--- src/rtl/payload_engine_ctrl.sv ---
// -----------------------------------------------------------------------------
// payload_engine_ctrl
//
// Purpose:
//   Sequences one packet at a time through a bank of match engines. A start of
//   packet clears the bank (eng_sod), payload bytes are forwarded one per cycle
//   (eng_en/eng_byte) up to MAX_LEN bytes, and the bank is given PIPE_LAT+1
//   quiet cycles to settle. The sticky match lines are then sampled and
//   reported together with the packet length and a truncation flag. Beats that
//   arrive outside a packet are discarded and counted.
//
// Ports:
//   clk, rst        clock and synchronous active-high reset
//   s_valid/s_ready payload input handshake, s_data byte, s_sop/s_eop framing
//   eng_sod         engine bank clear
//   eng_en/eng_byte engine step enable and byte, one pulse per forwarded byte
//   eng_match       sticky match lines from the engines
//   r_valid/r_ready result handshake; r_match, r_len, r_trunc result fields
//   drop_cnt        wrapping count of beats discarded outside a packet
//
// Handshakes:
//   A beat or result transfers on a rising edge where valid and ready are both
//   high. valid, once raised, is held with stable payload until it transfers;
//   ready may change freely and never depends on the payload contents except
//   for the start-of-packet stall described below.
// -----------------------------------------------------------------------------
module payload_engine_ctrl #(
    parameter int N_ENG    = 32,
    parameter int MAX_LEN  = 1500,
    parameter int LEN_W    = 16,
    parameter int PIPE_LAT = 2
) (
    input  logic             clk,
    input  logic             rst,
    input  logic             s_valid,
    output logic             s_ready,
    input  logic [7:0]       s_data,
    input  logic             s_sop,
    input  logic             s_eop,
    output logic             eng_sod,
    output logic             eng_en,
    output logic [7:0]       eng_byte,
    input  logic [N_ENG-1:0] eng_match,
    output logic             r_valid,
    input  logic             r_ready,
    output logic [N_ENG-1:0] r_match,
    output logic [LEN_W-1:0] r_len,
    output logic             r_trunc,
    output logic [15:0]      drop_cnt
);

    typedef enum logic [2:0] {
        IDLE   = 3'd0,
        CLEAR  = 3'd1,
        RUN    = 3'd2,
        DRAIN  = 3'd3,
        REPORT = 3'd4
    } state_t;

    state_t           state;
    logic             rdy_q;
    logic [LEN_W-1:0] len_q;
    logic             trunc_q;
    logic [7:0]       drain_cnt;
    logic             idle_sop;
    logic             accept;
    logic             below_max;

    // The ready flag itself is registered. The only combinational term is the
    // start-of-packet stall in IDLE: a sop beat must stay pending (not be
    // swallowed) while the engine bank is cleared, and that decision has to be
    // made in the same cycle the sop is presented.
    assign idle_sop  = (state == IDLE) && s_valid && s_sop;
    assign s_ready   = rdy_q && !idle_sop;
    assign accept    = s_valid && s_ready;
    assign below_max = (32'(len_q) < 32'(MAX_LEN));

    always_ff @(posedge clk) begin
        if (rst) begin
            state     <= IDLE;
            rdy_q     <= 1'b0;
            eng_sod   <= 1'b1;
            eng_en    <= 1'b0;
            eng_byte  <= 8'd0;
            r_valid   <= 1'b0;
            r_match   <= '0;
            r_len     <= '0;
            r_trunc   <= 1'b0;
            drop_cnt  <= 16'd0;
            len_q     <= '0;
            trunc_q   <= 1'b0;
            drain_cnt <= 8'd0;
        end else begin
            // Single-cycle strobes.
            eng_en  <= 1'b0;
            eng_sod <= 1'b0;

            case (state)
                IDLE: begin
                    rdy_q <= 1'b1;
                    if (idle_sop) begin
                        // Leave the sop beat pending; it is taken in RUN.
                        rdy_q   <= 1'b0;
                        eng_sod <= 1'b1;
                        state   <= CLEAR;
                    end else if (accept) begin
                        drop_cnt <= drop_cnt + 16'd1;
                    end
                end

                CLEAR: begin
                    len_q   <= '0;
                    trunc_q <= 1'b0;
                    rdy_q   <= 1'b1;
                    state   <= RUN;
                end

                RUN: begin
                    if (!rdy_q) begin
                        // Tail cycle after the eop beat: its eng_en pulse is on
                        // the output now, so the quiet drain window starts next.
                        drain_cnt <= 8'd0;
                        state     <= DRAIN;
                    end else if (accept) begin
                        if (len_q != {LEN_W{1'b1}}) begin
                            len_q <= len_q + LEN_W'(1);
                        end
                        if (below_max) begin
                            eng_en   <= 1'b1;
                            eng_byte <= s_data;
                        end else begin
                            trunc_q <= 1'b1;
                        end
                        if (s_eop) begin
                            rdy_q <= 1'b0;
                        end
                    end
                end

                DRAIN: begin
                    // PIPE_LAT+1 cycles with no engine activity, then sample.
                    if (drain_cnt == 8'(PIPE_LAT)) begin
                        r_match <= eng_match;
                        r_len   <= len_q;
                        r_trunc <= trunc_q;
                        r_valid <= 1'b1;
                        state   <= REPORT;
                    end else begin
                        drain_cnt <= drain_cnt + 8'd1;
                    end
                end

                REPORT: begin
                    if (r_ready) begin
                        r_valid <= 1'b0;
                        rdy_q   <= 1'b1;
                        state   <= IDLE;
                    end
                end

                default: begin
                    rdy_q <= 1'b0;
                    state <= IDLE;
                end
            endcase
        end
    end

endmodule

--- config.mk ---
export PLATFORM = ihp-sg13g2
export DESIGN_NAME = payload_engine_ctrl
export DESIGN_NICKNAME = d
export VERILOG_FILES = /design/src/rtl/payload_engine_ctrl.sv
export SDC_FILE = /design/constraint.sdc
export NUM_CORES = 1
export LEC_CHECK = 0
export BUFFER_PORTS_ARGS = -buffer_cell sg13g2_buf_2
export CAP_MARGIN = 30
export CELL_PAD_IN_SITES_DETAIL_PLACEMENT = 1
export CELL_PAD_IN_SITES_GLOBAL_PLACEMENT = 2
export CORE_ASPECT_RATIO = 0.75
export CORE_MARGIN = 18
export CORE_UTILIZATION = 35
export DETAILED_ROUTE_END_ITERATION = 10
export PLACE_DENSITY = 0.88
export RECOVER_POWER = 100
export SLEW_MARGIN = 30
export SYNTH_ARGS = -nofsm -noshare
export SYNTH_HDL_FRONTEND = slang
export SYNTH_SLANG_ARGS = --single-unit
export TNS_END_PERCENT = 100
--- constraint.sdc ---
create_clock -name clk -period 3.7 [get_ports clk]
set_input_delay 0.37 -clock clk [delete_from_list [all_inputs] [get_ports clk]]
set_output_delay 0.37 -clock clk [all_outputs]
set_load 0.05 [all_outputs]
--- ihp-sg13g2_excerpts/config.mk ---
# Excerpt of ihp-sg13g2/config.mk
# A value set with ?= is a default, which the design's own settings replace.
export DONT_USE_CELLS += \
sg13g2_lgcp_1 \
sg13g2_sighold \
sg13g2_slgcp_1 \
sg13g2_dfrbp_2
export CORE_MARGIN ?= 17.5
export PLACE_DENSITY ?= 0.65
export MIN_ROUTING_LAYER    ?= Metal2
export MAX_ROUTING_LAYER    ?= Metal5
--- ihp-sg13g2_excerpts/tech.lef ---
# Excerpt of ihp-sg13g2/lef/sg13g2_tech.lef
LAYER Metal1
  TYPE ROUTING ;
  DIRECTION HORIZONTAL ;
  PITCH 0.42 ;
  WIDTH 0.16 ;
END Metal1
LAYER Metal2
  TYPE ROUTING ;
  DIRECTION VERTICAL ;
  PITCH 0.48 ;
  WIDTH 0.20 ;
END Metal2
LAYER Metal3
  TYPE ROUTING ;
  DIRECTION HORIZONTAL ;
  PITCH 0.42 ;
  WIDTH 0.20 ;
END Metal3
LAYER Metal4
  TYPE ROUTING ;
  DIRECTION VERTICAL ;
  PITCH 0.48 ;
  WIDTH 0.20 ;
END Metal4
LAYER Metal5
  TYPE ROUTING ;
  DIRECTION HORIZONTAL ;
  PITCH 0.42 ;
  WIDTH 0.20 ;
END Metal5
# Excerpt of ihp-sg13g2/lef/sg13g2_stdcell.lef
SITE CoreSite
  CLASS CORE ;
  SIZE 0.48 BY 3.78 ;
END CoreSite
--- ihp-sg13g2_excerpts/setRC.tcl ---
# Excerpt of ihp-sg13g2/setRC.tcl
# kohm/um and pF/um, for estimates until the routed wires are extracted.
set_layer_rc -layer Metal2 -resistance 2.53519E-03 -capacitance 1.69121E-04
set_layer_rc -layer Metal3 -resistance 1.54329E-03 -capacitance 1.82832E-04
set_layer_rc -layer Metal4 -resistance 6.31424E-04 -capacitance 1.66454E-04
set_layer_rc -layer Metal5 -resistance 6.84051E-04 -capacitance 8.57431E-05
set_wire_rc -signal -resistance 2.07259E-03 -capacitance 1.73072E-04
set_wire_rc -clock -resistance 2.48603E-03 -capacitance 1.44812E-04
--- ihp-sg13g2_excerpts/cells.lib ---
/* Parts of the Liberty data used for synthesis and timing (excerpt, values as in the source).
   Cells: for some kinds of gate, the type with the most total area after synthesis of the first
   run. Some cells of the worst setup path after layout of the first run are included. Delay tables
   are given for some arcs of that path, cut to the rows and columns near its slews and loads. The
   other tables are samples, cut to their first index points. Everything else is left out. */
/* ihp-sg13g2/lib/sg13g2_stdcell_typ_1p20V_25C.lib */
library (sg13g2_stdcell_typ_1p20V_25C) {
  delay_model : table_lookup;
  capacitive_load_unit (1,pf);
  leakage_power_unit : "1pW";
  time_unit : "1ns";
  voltage_unit : "1V";
  nom_temperature : 25;
  nom_voltage : 1.2;
  operating_conditions (sg13g2_stdcell_typ_1p20V_25C) {
    process : 1;
    temperature : 25;
    voltage : 1.2;
  }
  lu_table_template (TIMING_DELAY_7x7ds1) {
    variable_1 : input_net_transition;
    variable_2 : total_output_net_capacitance;
  }
  power_lut_template (passive_POWER_7x1ds1) {
    variable_1 : input_transition_time;
  }
  cell (sg13g2_a21oi_1) {
    area : 9.072;
    cell_leakage_power : 114.477;
    pin (Y) {
      direction : "output";
      function : "!((A1*A2)+B1)";
      max_capacitance : 0.3;
      timing () {
        related_pin : "A2";
        timing_sense : negative_unate;
        timing_type : combinational;
        cell_rise (TIMING_DELAY_7x7ds1) {
          index_1 ("0.0186, 0.0966");
          index_2 ("0.001, 0.0234");
          values ( \
            "0.0549455, 0.186451", \
            "0.0831245, 0.219637" \
          );
        }
      }
    }
    pin (A1) {
      direction : "input";
      capacitance : 0.00301392;
    }
    pin (A2) {
      direction : "input";
      capacitance : 0.00304949;
    }
    pin (B1) {
      direction : "input";
      capacitance : 0.00287829;
    }
  }
  cell (sg13g2_buf_1) {
    area : 7.2576;
    pin (X) {
      direction : "output";
      function : "A";
      max_capacitance : 0.3;
      timing () {
        related_pin : "A";
        timing_sense : positive_unate;
        timing_type : combinational;
        cell_rise (TIMING_DELAY_7x7ds1) {
          index_1 ("0.0186, 0.0966, 0.174, 0.3294, 0.6408");
          index_2 ("0.001, 0.0234, 0.039");
          values ( \
            "0.0497009, 0.115315, 0.158891", \
            "0.0829743, 0.149228, 0.192875", \
            "0.103788, 0.170779, 0.214343", \
            "0.132908, 0.202704, 0.246186", \
            "0.172056, 0.249008, 0.292117" \
          );
        }
      }
    }
    pin (A) {
      direction : "input";
      capacitance : 0.00226339;
    }
  }
  cell (sg13g2_dfrbpq_1) {
    area : 48.9888;
    cell_leakage_power : 510.516;
    pin (Q) {
      direction : "output";
      function : "IQ";
      max_capacitance : 0.3;
      timing () {
        related_pin : "CLK";
        timing_sense : non_unate;
        timing_type : rising_edge;
        cell_fall (TIMING_DELAY_7x7ds1) {
          index_1 ("0.0186, 0.0966, 0.174");
          index_2 ("0.0234, 0.039");
          values ( \
            "0.209118, 0.243731", \
            "0.246853, 0.281603", \
            "0.272107, 0.306819" \
          );
        }
      }
    }
    pin (CLK) {
      direction : "input";
      capacitance : 0.00276968;
      internal_power () {
        rise_power (passive_POWER_7x1ds1) {
          index_1 ("0.0186, 0.0966, 0.174");
          values ( \
            "0.0110468, 0.0106605, 0.0106869" \
          );
        }
      }
    }
    pin (D) {
      direction : "input";
      capacitance : 0.00141962;
    }
    pin (RESET_B) {
      direction : "input";
      capacitance : 0.00508666;
    }
    ff (IQ,IQN) {
      clear : "RESET_B'";
      clocked_on : "CLK";
      next_state : "D";
    }
  }
  cell (sg13g2_nand2_1) {
    area : 7.2576;
    cell_leakage_power : 81.2456;
    pin (Y) {
      direction : "output";
      function : "!(A*B)";
      max_capacitance : 0.3;
      timing () {
        related_pin : "B";
        timing_sense : negative_unate;
        timing_type : combinational;
        cell_fall (TIMING_DELAY_7x7ds1) {
          index_1 ("0.0966, 0.174, 0.3294");
          index_2 ("0.001, 0.0234, 0.039");
          values ( \
            "0.0596944, 0.16506, 0.229528", \
            "0.0739712, 0.196359, 0.264002", \
            "0.0923331, 0.247586, 0.323694" \
          );
        }
      }
    }
    pin (A) {
      direction : "input";
      capacitance : 0.00288593;
    }
    pin (B) {
      direction : "input";
      capacitance : 0.00297812;
    }
  }
  cell (sg13g2_nor4_1) {
    area : 10.8864;
    pin (Y) {
      direction : "output";
      function : "!(A+B+C+D)";
      max_capacitance : 0.3;
      timing () {
        related_pin : "B";
        timing_sense : negative_unate;
        timing_type : combinational;
        cell_rise (TIMING_DELAY_7x7ds1) {
          index_1 ("0.0186, 0.0966");
          index_2 ("0.001, 0.0234, 0.039");
          values ( \
            "0.110973, 0.377816, 0.561058", \
            "0.136035, 0.404107, 0.587948" \
          );
        }
      }
    }
    pin (A) {
      direction : "input";
      capacitance : 0.00298675;
    }
    pin (B) {
      direction : "input";
      capacitance : 0.003003;
    }
    pin (C) {
      direction : "input";
      capacitance : 0.00297233;
    }
    pin (D) {
      direction : "input";
      capacitance : 0.00283259;
    }
  }
}
; Word level (Yosys, flattened, before mapping)
; Cells that the tools add are included.
[op_classes]
n_addsub = 3
mux = 28
reduce_logical = 19
magnitude_cmp = 1
bitwise = 5
eq_ne = 15
[op_table]
columns = operator, n
row1 = $mux 16, 3
row2 = $add 16x1->16 const B, 2
row3 = $pmux 16 s2, 1
row4 = $ne 2x2->1 const B, 9
row5 = $lt 16x11->1 const B, 1
row6 = $mux 8, 2
row7 = $ne 16x16->1 const B, 1
row8 = $pmux 8 s2, 1
row9 = $reduce_and 4->1, 4
row10 = $pmux 3 s5, 1
row11 = $mux 1, 13
row12 = $mux 3, 4
row13 = $reduce_and 3->1, 3
row14 = $add 8x1->8 const B, 1
row15 = $eq 8x2->1 const B, 1
row16 = $eq 3x2->1 const B, 2
row17 = $reduce_bool 2->1, 3
row18 = $not 1->1, 5
row19 = $pmux 1 s5, 1
row20 = $logic_and 1x1->1, 4
row21 = $pmux 1 s2, 2
row22 = $reduce_and 2->1, 2
row23 = $reduce_or 4->1, 1
row24 = $eq 3x1->1 const B, 1
row25 = other kinds (3), 3
[totals]
output_inout_bits = 77
regBits = 105
in_bits = 46
wordCells = 84

; Depth between registers and ports, before layout
; Gate-level depths: netlist of the first run.
[logic_depth]
depth_word = 9
ltp_mapped = 8
mapped_depth_nobuf = 5

; Least setup slack after synthesis of the first run
; OpenSTA, ideal clock, no wires.
[synth_path]
path_type = input -> register
startpoint = input s_valid
endpoint = register drop_cnt[6]
setup_time_ps = 122
arrival_ps = 1193
cell_stages = 7
required_time_ps = 3578
n_path_buf = 2
setup_slack_ps = 2384
path_cell_list = nand3b_1 buf_2 nor4_1 buf_2 nand4_1 xor2_1 nor2_1
[synth_via]
elab_chain_len = 6
word_cells_on_any_way = 7
cone_classes = 1 x bitwise / 6 x reduce/logical
[synth_lines]
columns = element, line
row1 = from (decl), 35  ; input logic s_valid,
row2 = $logic_and 1x1->1 (2 in a row), 73  ; assign idle_sop = (state == IDLE) && s_valid && s_sop;
row3 = $logic_not 1->1, 74  ; assign s_ready = rdy_q && !idle_sop;
row4 = $logic_and 1x1->1, 74
row5 = $logic_and 1x1->1, 75  ; assign accept = s_valid && s_ready;
row6 = $reduce_and 3->1 (no line) (*), --
row7 = to (signal assigned), 107  ; drop_cnt <= drop_cnt + 16'd1;
row8 = to (decl), 49  ; output logic [15:0] drop_cnt
; Mark *: on every way between the ends. The rest lies on a longest branch, timed or not.
; A chain may end at the register's enable or synchronous reset.

; Worst setup path in the final report of the first run
[layout_path]
startpoint = register drain_cnt[4]
endpoint = register r_match[25]
[layout_via]
elab_chain_len = 2
[layout_lines]
columns = element, line
row1 = from (decl), 64  ; logic [7:0] drain_cnt;
row2 = from (signal assigned), 149  ; drain_cnt <= drain_cnt + 8'd1;
row3 = $eq 8x2->1, 142  ; if (drain_cnt == 8'(PIPE_LAT)) begin
row4 = $reduce_and 2->1 (no line), --
row5 = to (signal assigned), 143  ; r_match <= eng_match;
row6 = to (decl), 46  ; output logic [N_ENG-1:0] r_match,
; Every way passes these cells.

; The excerpt's cells in the synthesized netlist of the first run
[synth_cell_usage]
columns = lib_cell, n, area_um2
row1 = dfrbpq_1, 105, 5143.8
row2 = nand2_1, 130, 943.5
row3 = a21oi_1, 77, 698.5
row4 = buf_1, 20, 145.2
row5 = nor4_1, 6, 65.3
row6 = other types (31), 243, 2454.6
row7 = all cells, 581, 9450.9

; Worst setup path after layout of the first run, arc by arc
; Extracted parasitics: loads include the wires, and delays are computed at the effective capacitance, not at the whole load.
[layout_launch]
path_type = register -> register
launch_clk_at_ns = 0.2951
[layout_path_arcs]
columns = lib_cell, arc, edges, input_wire_delay_ns, input_slew_ns, fanout, load_pF, cell_delay_ns, t_out_ns
row1 = dfrbpq_1, CLK->Q, rise->fall, 0.0000, 0.0300, 7, 0.0290, 0.2267, 0.5218
row2 = nor4_1, B->Y, fall->rise, 0.0005, 0.0944, 1, 0.0039, 0.1701, 0.6924
row3 = nand4_1, D->Y, rise->fall, 0.0000, 0.1301, 3, 0.0174, 0.2510, 0.9434
row4 = nor2_1, B->Y, fall->rise, 0.0002, 0.2273, 8, 0.0382, 0.3462, 1.2899
row5 = buf_1, A->X, rise->rise, 0.0008, 0.3384, 6, 0.0258, 0.2104, 1.5011
row6 = buf_1, A->X, rise->rise, 0.0003, 0.1130, 5, 0.0218, 0.1491, 1.6505
row7 = buf_1, A->X, rise->rise, 0.0001, 0.0968, 6, 0.0228, 0.1473, 1.7979
row8 = buf_1, A->X, rise->rise, 0.0003, 0.1001, 8, 0.0382, 0.1910, 1.9892
row9 = nand2_1, B->Y, rise->fall, 0.0008, 0.1609, 1, 0.0052, 0.0937, 2.0837
row10 = a21oi_1, A2->Y, fall->rise, 0.0000, 0.0560, 1, 0.0058, 0.0968, 2.1805
[layout_capture]
arrival_ns = 2.1806
required_time_ns = 3.8668
setup_slack_ns = 1.6862

==> results.py, run 1 <==
metrics = {
    "status": {
        "status": "complete, but fails checks",
        "failed_checks": "max-fanout violations",
    },
    "synthesis": {
        "synth.largest_area_cell": "dfrbpq_1",
        "yosysMostFrequentCell": "nand2_1",
        "avgSynthCellArea_sq_um": 16.3,
        "ys_ff_latch": 105,
        "synth_top_cell_area_share_pct": 54.4,
        "yosysWarnings": 1,
        "synth_ff_type": "dfrbpq_1",
        "synthTopCellsByCount": "nand2_1, dfrbpq_1, a21oi_1",
        "netlist_area_sq_mm": 0.00945,
        "synth_top_cells_by_area": "dfrbpq_1, nand2_1, a21oi_1",
        "yosysSeqAreaShare_pct": 54.4,
        "synthCells": 581,
        "synth.distinct_cells": 36,
    },
    "timing": {
        "whs_ns": 0.232,
        "maxSlewViolCount": 0,
        "hold_viol_final": 0,
        "fmax_ghz": 0.497,
        "fin_ws_ns": 1.69,
        "skew_ns": 0.00525,
        "setup_tns_ns": 0,
        "worst_slew_pin_slew_ns": 0.395,
        "fin_crit_ns": 2.01,
        "finalSetupViolCount": 0,
        "finalCritPeriodShare_pct": 54.4,
        "rsz0062_at_grt": "no",
        "slew_headroom_pct": 84.2,
        "drv_fanout": 1,
    },
    "worst_hold_path": {
        "holdPathStages": 2,
        "hold_class": "in -> reg",
        "hold_start": "r_ready",
    },
    "clock_tree": {
        "cts_buffers": 17,
        "insertion_delay_ns": 0.30,
        "tritoncts": "built",
        "clk_pin_slew_worst_paths_ns": 0.03,
        "cts_num_sinks": 105,
        "ctsHoldBuffers": 0,
        "cts.repair.resized": 0,
        "cts_buffer_depth": 2,
        "cts_max_level": 4,
        "post-cts-setup-buffer-count": 0,
        "cts_root_buffer": "buf_8",
    },
    "critical_path": {
        "r2r_slack_ns": 1.69,
        "rr_worst_depth": 9,
        "cp_common_cell": "buf_1",
        "cp.depth": 9,
        "critPathLaunch": "drain_cnt[4]",
        "worstPathArrival_ns": 2.18,
        "cp-endpoint": "r_match[25]",
        "critPathBufInv": 4,
        "crit_family": "simple AND/OR/NAND/NOR gates",
        "worstReg2RegEnd": "r_match[25]",
        "start_kind": "flip-flop",
        "path_max_fanout": 8,
        "worstPathRequired_ns": 3.87,
        "path_cells": "nor4_1 -> nand4_1 -> nor2_1 -> buf_1 -> buf_1 -> buf_1 -> buf_1 -> nand2_1 -> a21oi_1",
        "endpoint_kind": "flip-flop",
        "max_stage_delay_ns": 0.35,
        "r2r_start": "drain_cnt[4]",
        "crit_slowest_cell": "nor2_1",
        "path_class": "reg -> reg",
    },
    "power": {
        "switching_share_pct": 15.3,
        "switchingPower_mw": 0.403,
        "p_leak_nw": 890,
        "p_total_mw": 2.63,
        "pwr-share-seq_pct": 58.9,
        "power_density_mw_per_mm2": 224,
        "clkPwrFrac_pct": 37.6,
        "intPower_mw": 2.23,
        "ir_drop_mv": 3.63,
        "share_comb_of_total_power_pct": 3.5,
    },
    "die": {
        "dieWidth_um": 226,
        "tap_cells": 0,
        "coreArea_sq_mm": 0.0265,
        "initial_core_util_pct": 35.7,
        "dieArea_sq_mm": 0.0403,
        "fp.dieH_um": 178,
        "io_pins": 123,
        "std_cell_rows": 37,
    },
    "drt": {
        "viasPerCell": 5.50,
        "first_iter_violations": 264,
        "wl_per_cell_um": 25.8,
        "wl_metal3_mm": 9.78,
        "wl_mm": 21.2,
        "drt-metal2-wl_mm": 11.2,
        "drt_pass1_iterations": 6,
        "top_layer_used": "Metal4",
        "ant_nets": 0,
        "drc": 0,
        "num_vias": 4529,
        "metal4_length_um": 271,
    },
    "grt": {
        "grt_max_degree": 17,
        "grt_pass1_wl_mm": 33.6,
        "antenna_found_initial": 0,
        "gr-total-overflow": 0,
        "grt.total_usage_pct": 7.27,
        "grt_pass1_vias": 4903,
    },
    "run": {
        "drv_cap": 0,
    },
    "place": {
        "dp_slack_ns": 1.82,
        "port_buffers": 122,
        "gp_congestion": 0.507,
        "dpl.hpwl_mm": 17.2,
    },
    "layout": {
        "drive_gt1_share_pct": 7.65,
        "fin_util_pct": 44.3,
        "nNetsFinal": 865,
        "area_growth_pct": 24.1,
        "n_antenna_cell": 0,
    },
}
cells by family after synthesis:
kind of cell	Yosys count	share of synthesized area [%]
AND/OR/NAND/NOR	277	25.1
AO/OA/AOI/OAI	116	11.7
flip-flops	105	54.4
buffers and inverters	64	5.87
XOR/XNOR	16	2.46
multiplexers	2	0.384
other	1	0.0768
per-stage QoR:
| step | std cells | instance area (sq um) |
|---|---|---|
| detailed placement | 800 | 11100 |
| global placement | 800 | 11100 |
| global route | 824 | 11700 |
| floorplan | 685 | 10200 |
| finish | 824 | 11700 |
| CTS | 824 | 11900 |
worst reg2reg max path, stage delays in order (launching register included):
cell	delay (ns)
dfrbpq_1	0.23
nor4_1	0.17
nand4_1	0.25
nor2_1	0.35
buf_1	0.21
buf_1	0.15
buf_1	0.15
buf_1	0.19
nand2_1	0.09
a21oi_1	0.10
per-layer routing:
| layer | vias to the layer above | global-route usage (%) |
|---|---|---|
| Metal1 | 2414 | - |
| Metal2 | 2063 | 17.6 |
| Metal3 | 52 | 12.1 |
| Metal4 | 0 | 0 |
| Metal5 | - | 0 |
registers in the layout, indices dropped and copies added, names as in the netlist:
| name | flops |
|---|---|
| drain_cnt | 8 |
| drop_cnt | 16 |
| eng_byte | 8 |
| eng_en | 1 |
| eng_sod | 1 |
| len_q | 16 |
| r_len | 16 |
| r_match | 32 |
| r_trunc | 1 |
| r_valid | 1 |
| rdy_q | 1 |
| state | 3 |
| trunc_q | 1 |
cell usage in the layout, fill, tap and decap left out, types with 2 or more instances in the layout:
cell	netlist	layout
nand3b_1	5	5
nor2_1	41	43
nor4_1	6	9
buf_1	20	115
inv_1	19	26
nand2b_1	12	12
tiehi	1	105
dfrbpq_1	105	105
a21oi_1	77	77
a22oi_1	8	8
xnor2_1	6	6
mux2_1	2	2
and3_1	5	5
and4_1	5	5
a221oi_1	4	4
buf_2	17	45
or3_1	3	3
a21o_1	4	4
xor2_1	10	10
nand4_1	11	11
buf_16	0	16
nand3_1	20	20
or2_1	6	6
nand2_1	130	131
nor2b_1	4	5
o21ai_1	22	22
and2_1	9	9
nor3_1	11	12
how the worst min path moves through the flow:
stage / end / slack, ns
2_1_floorplan: trunc_q / 0.27
3_3_place_gp: r_match[2] / 0.28
3_5_place_dp: trunc_q / 0.29
4_1_cts: r_match[24] / 0.21
5_1_grt: eng_byte[7] / 0.21
6_report: r_valid / 0.23
power by group through the flow:
| stage | Combinational [mW] | Sequential (mW) | Clock, mW |
|---|---|---|---|
| 2_1_floorplan | 0.0553 | 1.57 | 0 |
| 3_3_place_gp | 0.0896 | 1.56 | 0 |
| 3_5_place_dp | 0.0919 | 1.56 | 0 |
| 4_1_cts | 0.0926 | 1.55 | 1.02 |
| 5_1_grt | 0.104 | 1.55 | 1.06 |
| 6_report | 0.0921 | 1.55 | 0.990 |
area by class of cell:
class,instances,area (sq um)
clock buffers,17,749
clock inverters,7,38.1
fillers,1889,14700
inverters,19,103
multi-input cells,411,3690
flip-flops and latches,105,5140
tie cells,105,762
repair buffers,160,1240
No activity file was read; power rests on OpenSTA's default activity.
==> inputs of run 2 (changes only) <==
--- a/config.mk
+++ b/config.mk
@@ -11,9 +11,9 @@
 export CELL_PAD_IN_SITES_GLOBAL_PLACEMENT = 2
 export CORE_ASPECT_RATIO = 0.75
 export CORE_MARGIN = 18
-export CORE_UTILIZATION = 35
+export CORE_UTILIZATION = 32
 export DETAILED_ROUTE_END_ITERATION = 10
-export PLACE_DENSITY = 0.88
+export PLACE_DENSITY = 0.85
 export RECOVER_POWER = 100
 export SLEW_MARGIN = 30
 export SYNTH_ARGS = -nofsm -noshare
==> constraint.sdc (replaced) <==
create_clock -name clk -period 1.73 [get_ports clk]
set_input_delay 0.173 -clock clk [delete_from_list [all_inputs] [get_ports clk]]
set_output_delay 0.173 -clock clk [all_outputs]
set_load 0.05 [all_outputs]
==> run 2 against run 1 <==
Register-to-register slack worse by 1.5 ns. Combinational power increased by 130%. Power is 110% higher. Cell area is 2.0% higher. Hold slack worse by 0.19 ns. Highest routed layer unchanged. The flow still finishes with violations (max-fanout violations).
==> results.py, run 2 (synthesized netlist as in run 1, its figures left out) <==
metrics = {
    "critical_path": {
        "max_stage_delay_ns": 0.25,
        "path_cells": "nor2b_1 -> nand2_1 -> or2_1 -> buf_1 -> buf_1 -> nand2_1 -> a21oi_1",
        "path_class": "reg -> reg",
        "crit_slowest_cell": "dfrbpq_1",
        "endpoint_kind": "flip-flop",
        "start_kind": "flip-flop",
        "worstPathArrival_ns": 1.71,
        "worstPathRequired_ns": 1.91,
        "path_max_fanout": 8,
        "critPathBufInv": 2,
        "crit_family": "simple AND/OR/NAND/NOR gates",
    },
    "power": {
        "ir_drop_mv": 15.7,
        "power_density_mw_per_mm2": 472,
        "p_leak_nw": 1040,
        "p_total_mw": 5.65,
    },
    "place": {
        "placed_cells": 803,
        "port_buffers": 122,
        "gp_congestion": 0.483,
        "dpl.hpwl_mm": 17.1,
    },
    "clock_tree": {
        "cts_root_buffer": "buf_8",
        "cts_max_level": 4,
        "tritoncts": "built",
        "cts.repair.resized": 0,
        "cts_buffer_depth": 2,
        "post-cts-setup-buffer-count": 0,
        "clk_pin_slew_worst_paths_ns": 0.03,
        "cts_num_sinks": 105,
        "insertion_delay_ns": 0.31,
        "ctsHoldBuffers": 0,
        "cts_buffers": 17,
    },
    "die": {
        "dieWidth_um": 234,
        "io_pins": 123,
        "dieArea_sq_mm": 0.0433,
        "fp.dieH_um": 185,
        "initial_core_util_pct": 32.4,
        "coreArea_sq_mm": 0.0292,
        "tap_cells": 0,
        "std_cell_rows": 39,
    },
    "layout": {
        "fin_util_pct": 41.1,
        "largest_reg_flops": 32,
        "largest-register": "r_match",
        "n_antenna_cell": 0,
        "nNetsFinal": 879,
        "fin_cells": 838,
        "drive_gt1_share_pct": 8.35,
        "area_growth_pct": 26.6,
        "layout_commonest_cell": "nand2_1",
        "layout_common_cells": "nand2_1, buf_1, dfrbpq_1, tiehi, a21oi_1",
    },
    "timing": {
        "whs_ns": 0.0388,
        "fin_crit_ns": 1.53,
        "maxSlewViolCount": 0,
        "finalSetupViolCount": 0,
        "drv_fanout": 1,
        "worst_slew_pin_slew_ns": 0.411,
        "slew_headroom_pct": 83.6,
        "setup_tns_ns": 0,
        "finalCritPeriodShare_pct": 88.4,
        "skew_ns": 0.0168,
        "hold_viol_final": 0,
        "rsz0062_at_grt": "no",
        "fmax_ghz": 0.654,
    },
    "drt": {
        "wl_metal3_mm": 9.74,
        "wl_per_cell_um": 25.3,
        "first_iter_violations": 205,
        "metal4_length_um": 146,
        "drt-metal2-wl_mm": 11.3,
        "ant_nets": 0,
        "viasPerCell": 5.37,
        "num_vias": 4504,
        "drc": 0,
        "drt_pass1_iterations": 4,
        "wl_mm": 21.2,
    },
    "grt": {
        "grt_pass1_wl_mm": 33.3,
        "metal4_usage_pct": 0,
        "grt.total_usage_pct": 6.65,
        "antenna_found_initial": 0,
        "grt.busiest_layer": "Metal2",
        "grt_max_degree": 17,
        "grt_pass1_vias": 4962,
        "gr-total-overflow": 0,
        "grtUsagemetal2_pct": 16.1,
        "grt.metal3_usage_pct": 11.1,
    },
    "run": {
        "drv_cap": 0,
    },
    "worst_hold_path": {
        "hold_class": "in -> reg",
    },
    "status": {
        "status": "complete, but fails checks",
        "failed_checks": "max-fanout violations",
    },
}
run 2: cell count changes in the layout (fill, tap and decap cells not counted):
cell | previous run | this run
nor3_1 | 12 | 11
nor3_2 | 0 | 1
nor2_1 | 43 | 41
buf_4 | 0 | 1
nor4_2 | 0 | 1
buf_2 | 45 | 47
nor4_1 | 9 | 8
dlygate4sd3_1 | 0 | 11
nor2_2 | 0 | 2
run 2: final cells by class:
cell class,instances,area (sq um)
clock buffers,17,749
clock inverters,7,38.1
fillers,2106,17200
inverters,19,103
multi-input cells,411,3720
flip-flops and latches,105,5140
tie cells,105,762
repair buffers,174,1460
run 2: path summary, 6_finish.rpt:
path	endpoint	startpoint	slack, ns	cells past startpoint
hold reg to reg	trunc_q	trunc_q	0.29	2
setup reg to reg	r_match[26]	state[1]	0.20	7
hold / removal	eng_byte[3]	s_data[3]	0.04	3
setup / recovery	r_match[26]	state[1]	0.20	7
run 2: worst register-to-register path, stage delays in order (launching register included):
cell and delay, ns:
dfrbpq_1 0.25, nor2b_1 0.25, nand2_1 0.19, or2_1 0.23, buf_1 0.17, buf_1 0.17, nand2_1 0.07, a21oi_1 0.07
run 2: metrics by stage:
step,setup slack (ns),cell area [sq um]
after floorplan,0.442,10200
after detailed placement,0.258,11200
after CTS,0.239,12000
after global routing,0.0462,12000
final,0.201,12000
after global placement,0.307,11200
run 2: report_power, final:
group / total (mW) / internal, mW / switching [mW]
Sequential: 3.31 / 3.30 / 0.0100
Combinational: 0.211 / 0.0761 / 0.135
Clock: 2.13 / 1.40 / 0.728
Total: 5.65 / 4.78 / 0.873
run 2: metal layers:
| metal | part of all wire (%) | vias to the layer above |
|---|---|---|
| Metal1 | - | 2436 |
| Metal2 | 53 | 2043 |
| Metal3 | 46 | 25 |
| Metal4 | 0.69 | 0 |
| Metal5 | 0 | - |
==> inputs of run 3 (changes only) <==
==> constraint.sdc (replaced) <==
create_clock -name clk -period 1.4 [get_ports clk]
set_input_delay 0.14 -clock clk [delete_from_list [all_inputs] [get_ports clk]]
set_output_delay 0.14 -clock clk [all_outputs]
set_load 0.05 [all_outputs]
==> run 3 against run 2 <==
The run still ends with max-fanout violations unresolved. Largest power group unchanged. Register-to-register slack lost 0.13 ns. Critical endpoint is now r_match[4]. Sequential power grew 24%. Highest routed layer is now Metal5. Critical path type unchanged. Power grew 24%. Routed wire length grew 6.2%.
==> results.py, run 3 (synthesized netlist as in run 1, its figures left out) <==
metrics = {
    "worst_hold_path": {
        "hold_class": "in -> reg",
        "holdPathStages": 3,
    },
    "critical_path": {
        "path_class": "reg -> reg",
        "rr_worst_depth": 8,
        "start_kind": "flip-flop",
        "worstReg2RegEnd": "r_match[4]",
        "worstPathArrival_ns": 1.51,
        "cp-endpoint": "r_match[4]",
        "path_max_fanout": 8,
        "endpoint_kind": "flip-flop",
        "r2r_start": "drain_cnt[3]",
        "r2r_slack_ns": 0.07,
        "critPathLaunch": "drain_cnt[3]",
        "worstPathRequired_ns": 1.58,
    },
    "place": {
        "gp_congestion": 0.477,
        "placement.cell_area_sq_mm": 0.0114,
        "placed_cells": 826,
        "port_buffers": 122,
        "dp_slack_ns": 0.0407,
        "dpl.hpwl_mm": 17.9,
    },
    "die": {
        "initial_core_util_pct": 32.4,
        "dieArea_sq_mm": 0.0433,
        "tap_cells": 0,
        "dieWidth_um": 234,
        "fp.dieH_um": 185,
        "io_pins": 123,
        "std_cell_rows": 39,
        "coreArea_sq_mm": 0.0292,
    },
    "timing": {
        "rsz0062_at_grt": "yes",
        "skew_ns": 0.0174,
        "fin_ws_ns": 0.0666,
        "fin_crit_ns": 1.33,
        "maxSlewViolCount": 0,
        "fmax_ghz": 0.750,
        "slew_headroom_pct": 88.7,
        "finalCritPeriodShare_pct": 95.2,
        "hold_viol_final": 0,
        "finalSetupViolCount": 0,
        "drv_fanout": 1,
        "worst_slew_pin_slew_ns": 0.284,
    },
    "drt": {
        "wl_mm": 22.5,
        "wl_per_cell_um": 25.4,
        "viasPerCell": 5.42,
        "ant_nets": 0,
        "first_iter_violations": 162,
        "drt_pass1_iterations": 4,
        "num_vias": 4805,
        "drc": 0,
    },
    "grt": {
        "grt_max_degree": 17,
        "antenna_found_initial": 0,
        "grt.total_usage_pct": 6.92,
        "grt_pass1_vias": 5226,
        "gr-total-overflow": 0,
        "grt_pass1_wl_mm": 34.8,
    },
    "layout": {
        "n_fill_cell": 2062,
        "regArea_sq_mm": 0.00514,
        "fin_cells": 886,
        "nNetsFinal": 927,
        "fin_area_sq_mm": 0.0127,
        "area_growth_pct": 34.0,
        "largest-register": "r_match",
        "largest_reg_flops": 32,
        "n_antenna_cell": 0,
        "drive_gt1_share_pct": 10.5,
        "multi_input_area_sq_mm": 0.00375,
        "layout_common_cells": "nand2_1, buf_1, dfrbpq_1, tiehi, a21oi_1",
        "layout_commonest_cell": "nand2_1",
    },
    "status": {
        "failed_checks": "max-fanout violations",
        "status": "complete, but fails checks",
    },
    "run": {
        "drv_cap": 0,
    },
    "clock_tree": {
        "cts_num_sinks": 105,
        "cts_max_level": 4,
        "clk_pin_slew_worst_paths_ns": 0.03,
        "cts_buffers": 17,
        "tritoncts": "built",
        "insertion_delay_ns": 0.31,
        "cts_root_buffer": "buf_8",
        "cts_buffer_depth": 2,
    },
    "power": {
        "p_leak_nw": 1010,
        "p_total_mw": 7.02,
        "ir_drop_mv": 12.1,
        "power_density_mw_per_mm2": 554,
    },
}
run 3: cell count changes in the layout (fill, tap and decap cells not counted), moves of 2 or more:
cell           before  now
dlygate4sd3_1      11   35
buf_2              47   60
buf_1             115  121
buf_8               1    5
nor4_1              8    6
nor4_2              1    3
run 3: report_power, final:
group / switching [mW] / internal (mW) / total, mW
clock network: 0.881 / 1.73 / 2.61
logic: 0.180 / 0.138 / 0.318
registers: 0.0115 / 4.08 / 4.09
run 3: final cells by class:
type                       instances  share of cell area [%]
clock buffer                      17                    5.92
clock inverter                     7                   0.301
inverter                          19                   0.816
multi-input combinational        411                    29.6
sequential                       105                    40.6
tie                              105                    6.02
timing repair buffer             222                    16.7
run 3: through the flow:
| stage | utilization, % | TNS (ns) | hold slack [ns] |
|---|---|---|---|
| floorplan | - | 0 | 0.227 |
| global placement | 39.2 | 0 | 0.279 |
| detailed placement | 39.2 | 0 | 0.288 |
| CTS | 42.8 | 0 | 0.000766 |
| global route | 43.5 | -0.0420 | 0.00347 |
| finish | 43.5 | 0 | 0.0300 |
run 3: repair_timing:
| item | in CTS | in global routing |
|---|---|---|
| pin swaps | 0 | 3 |
| setup buffers | 0 | 1 |
| gates resized for setup | 1 | 4 |
| hold buffers | 17 | 18 |
| setup endpoints to repair | 1 | 26 |
| hold endpoints to repair | 17 | 18 |
run 3: worst min path at each step:
stage,start,endpoint,slack (ns)
2_1_floorplan,r_ready,r_valid,0.23
6_report,eng_match[10],r_match[10],0.03
3_3_place_gp,r_match[31],r_match[31],0.28
3_5_place_dp,r_trunc,r_trunc,0.29
5_1_grt,eng_match[31],r_match[31],0.003
4_1_cts,eng_match[6],r_match[6],0.0008
run 3: critical path: stages (launching register included):
cell	delay, ns
dfrbpq_1	0.21
nor4_2	0.15
nand4_1	0.15
buf_4	0.12
or2_1	0.12
buf_2	0.13
buf_1	0.16
nand2_1	0.09
a21oi_1	0.08
run 3: layer usage:
layer | GRT usage [%] | wire [um] | share of wire (%)
Metal5 | 0 | 7 | 0.031
Metal4 | 0.0409 | 259 | 1.2
Metal3 | 11.6 | 10400 | 46
Metal2 | 16.6 | 11800 | 53
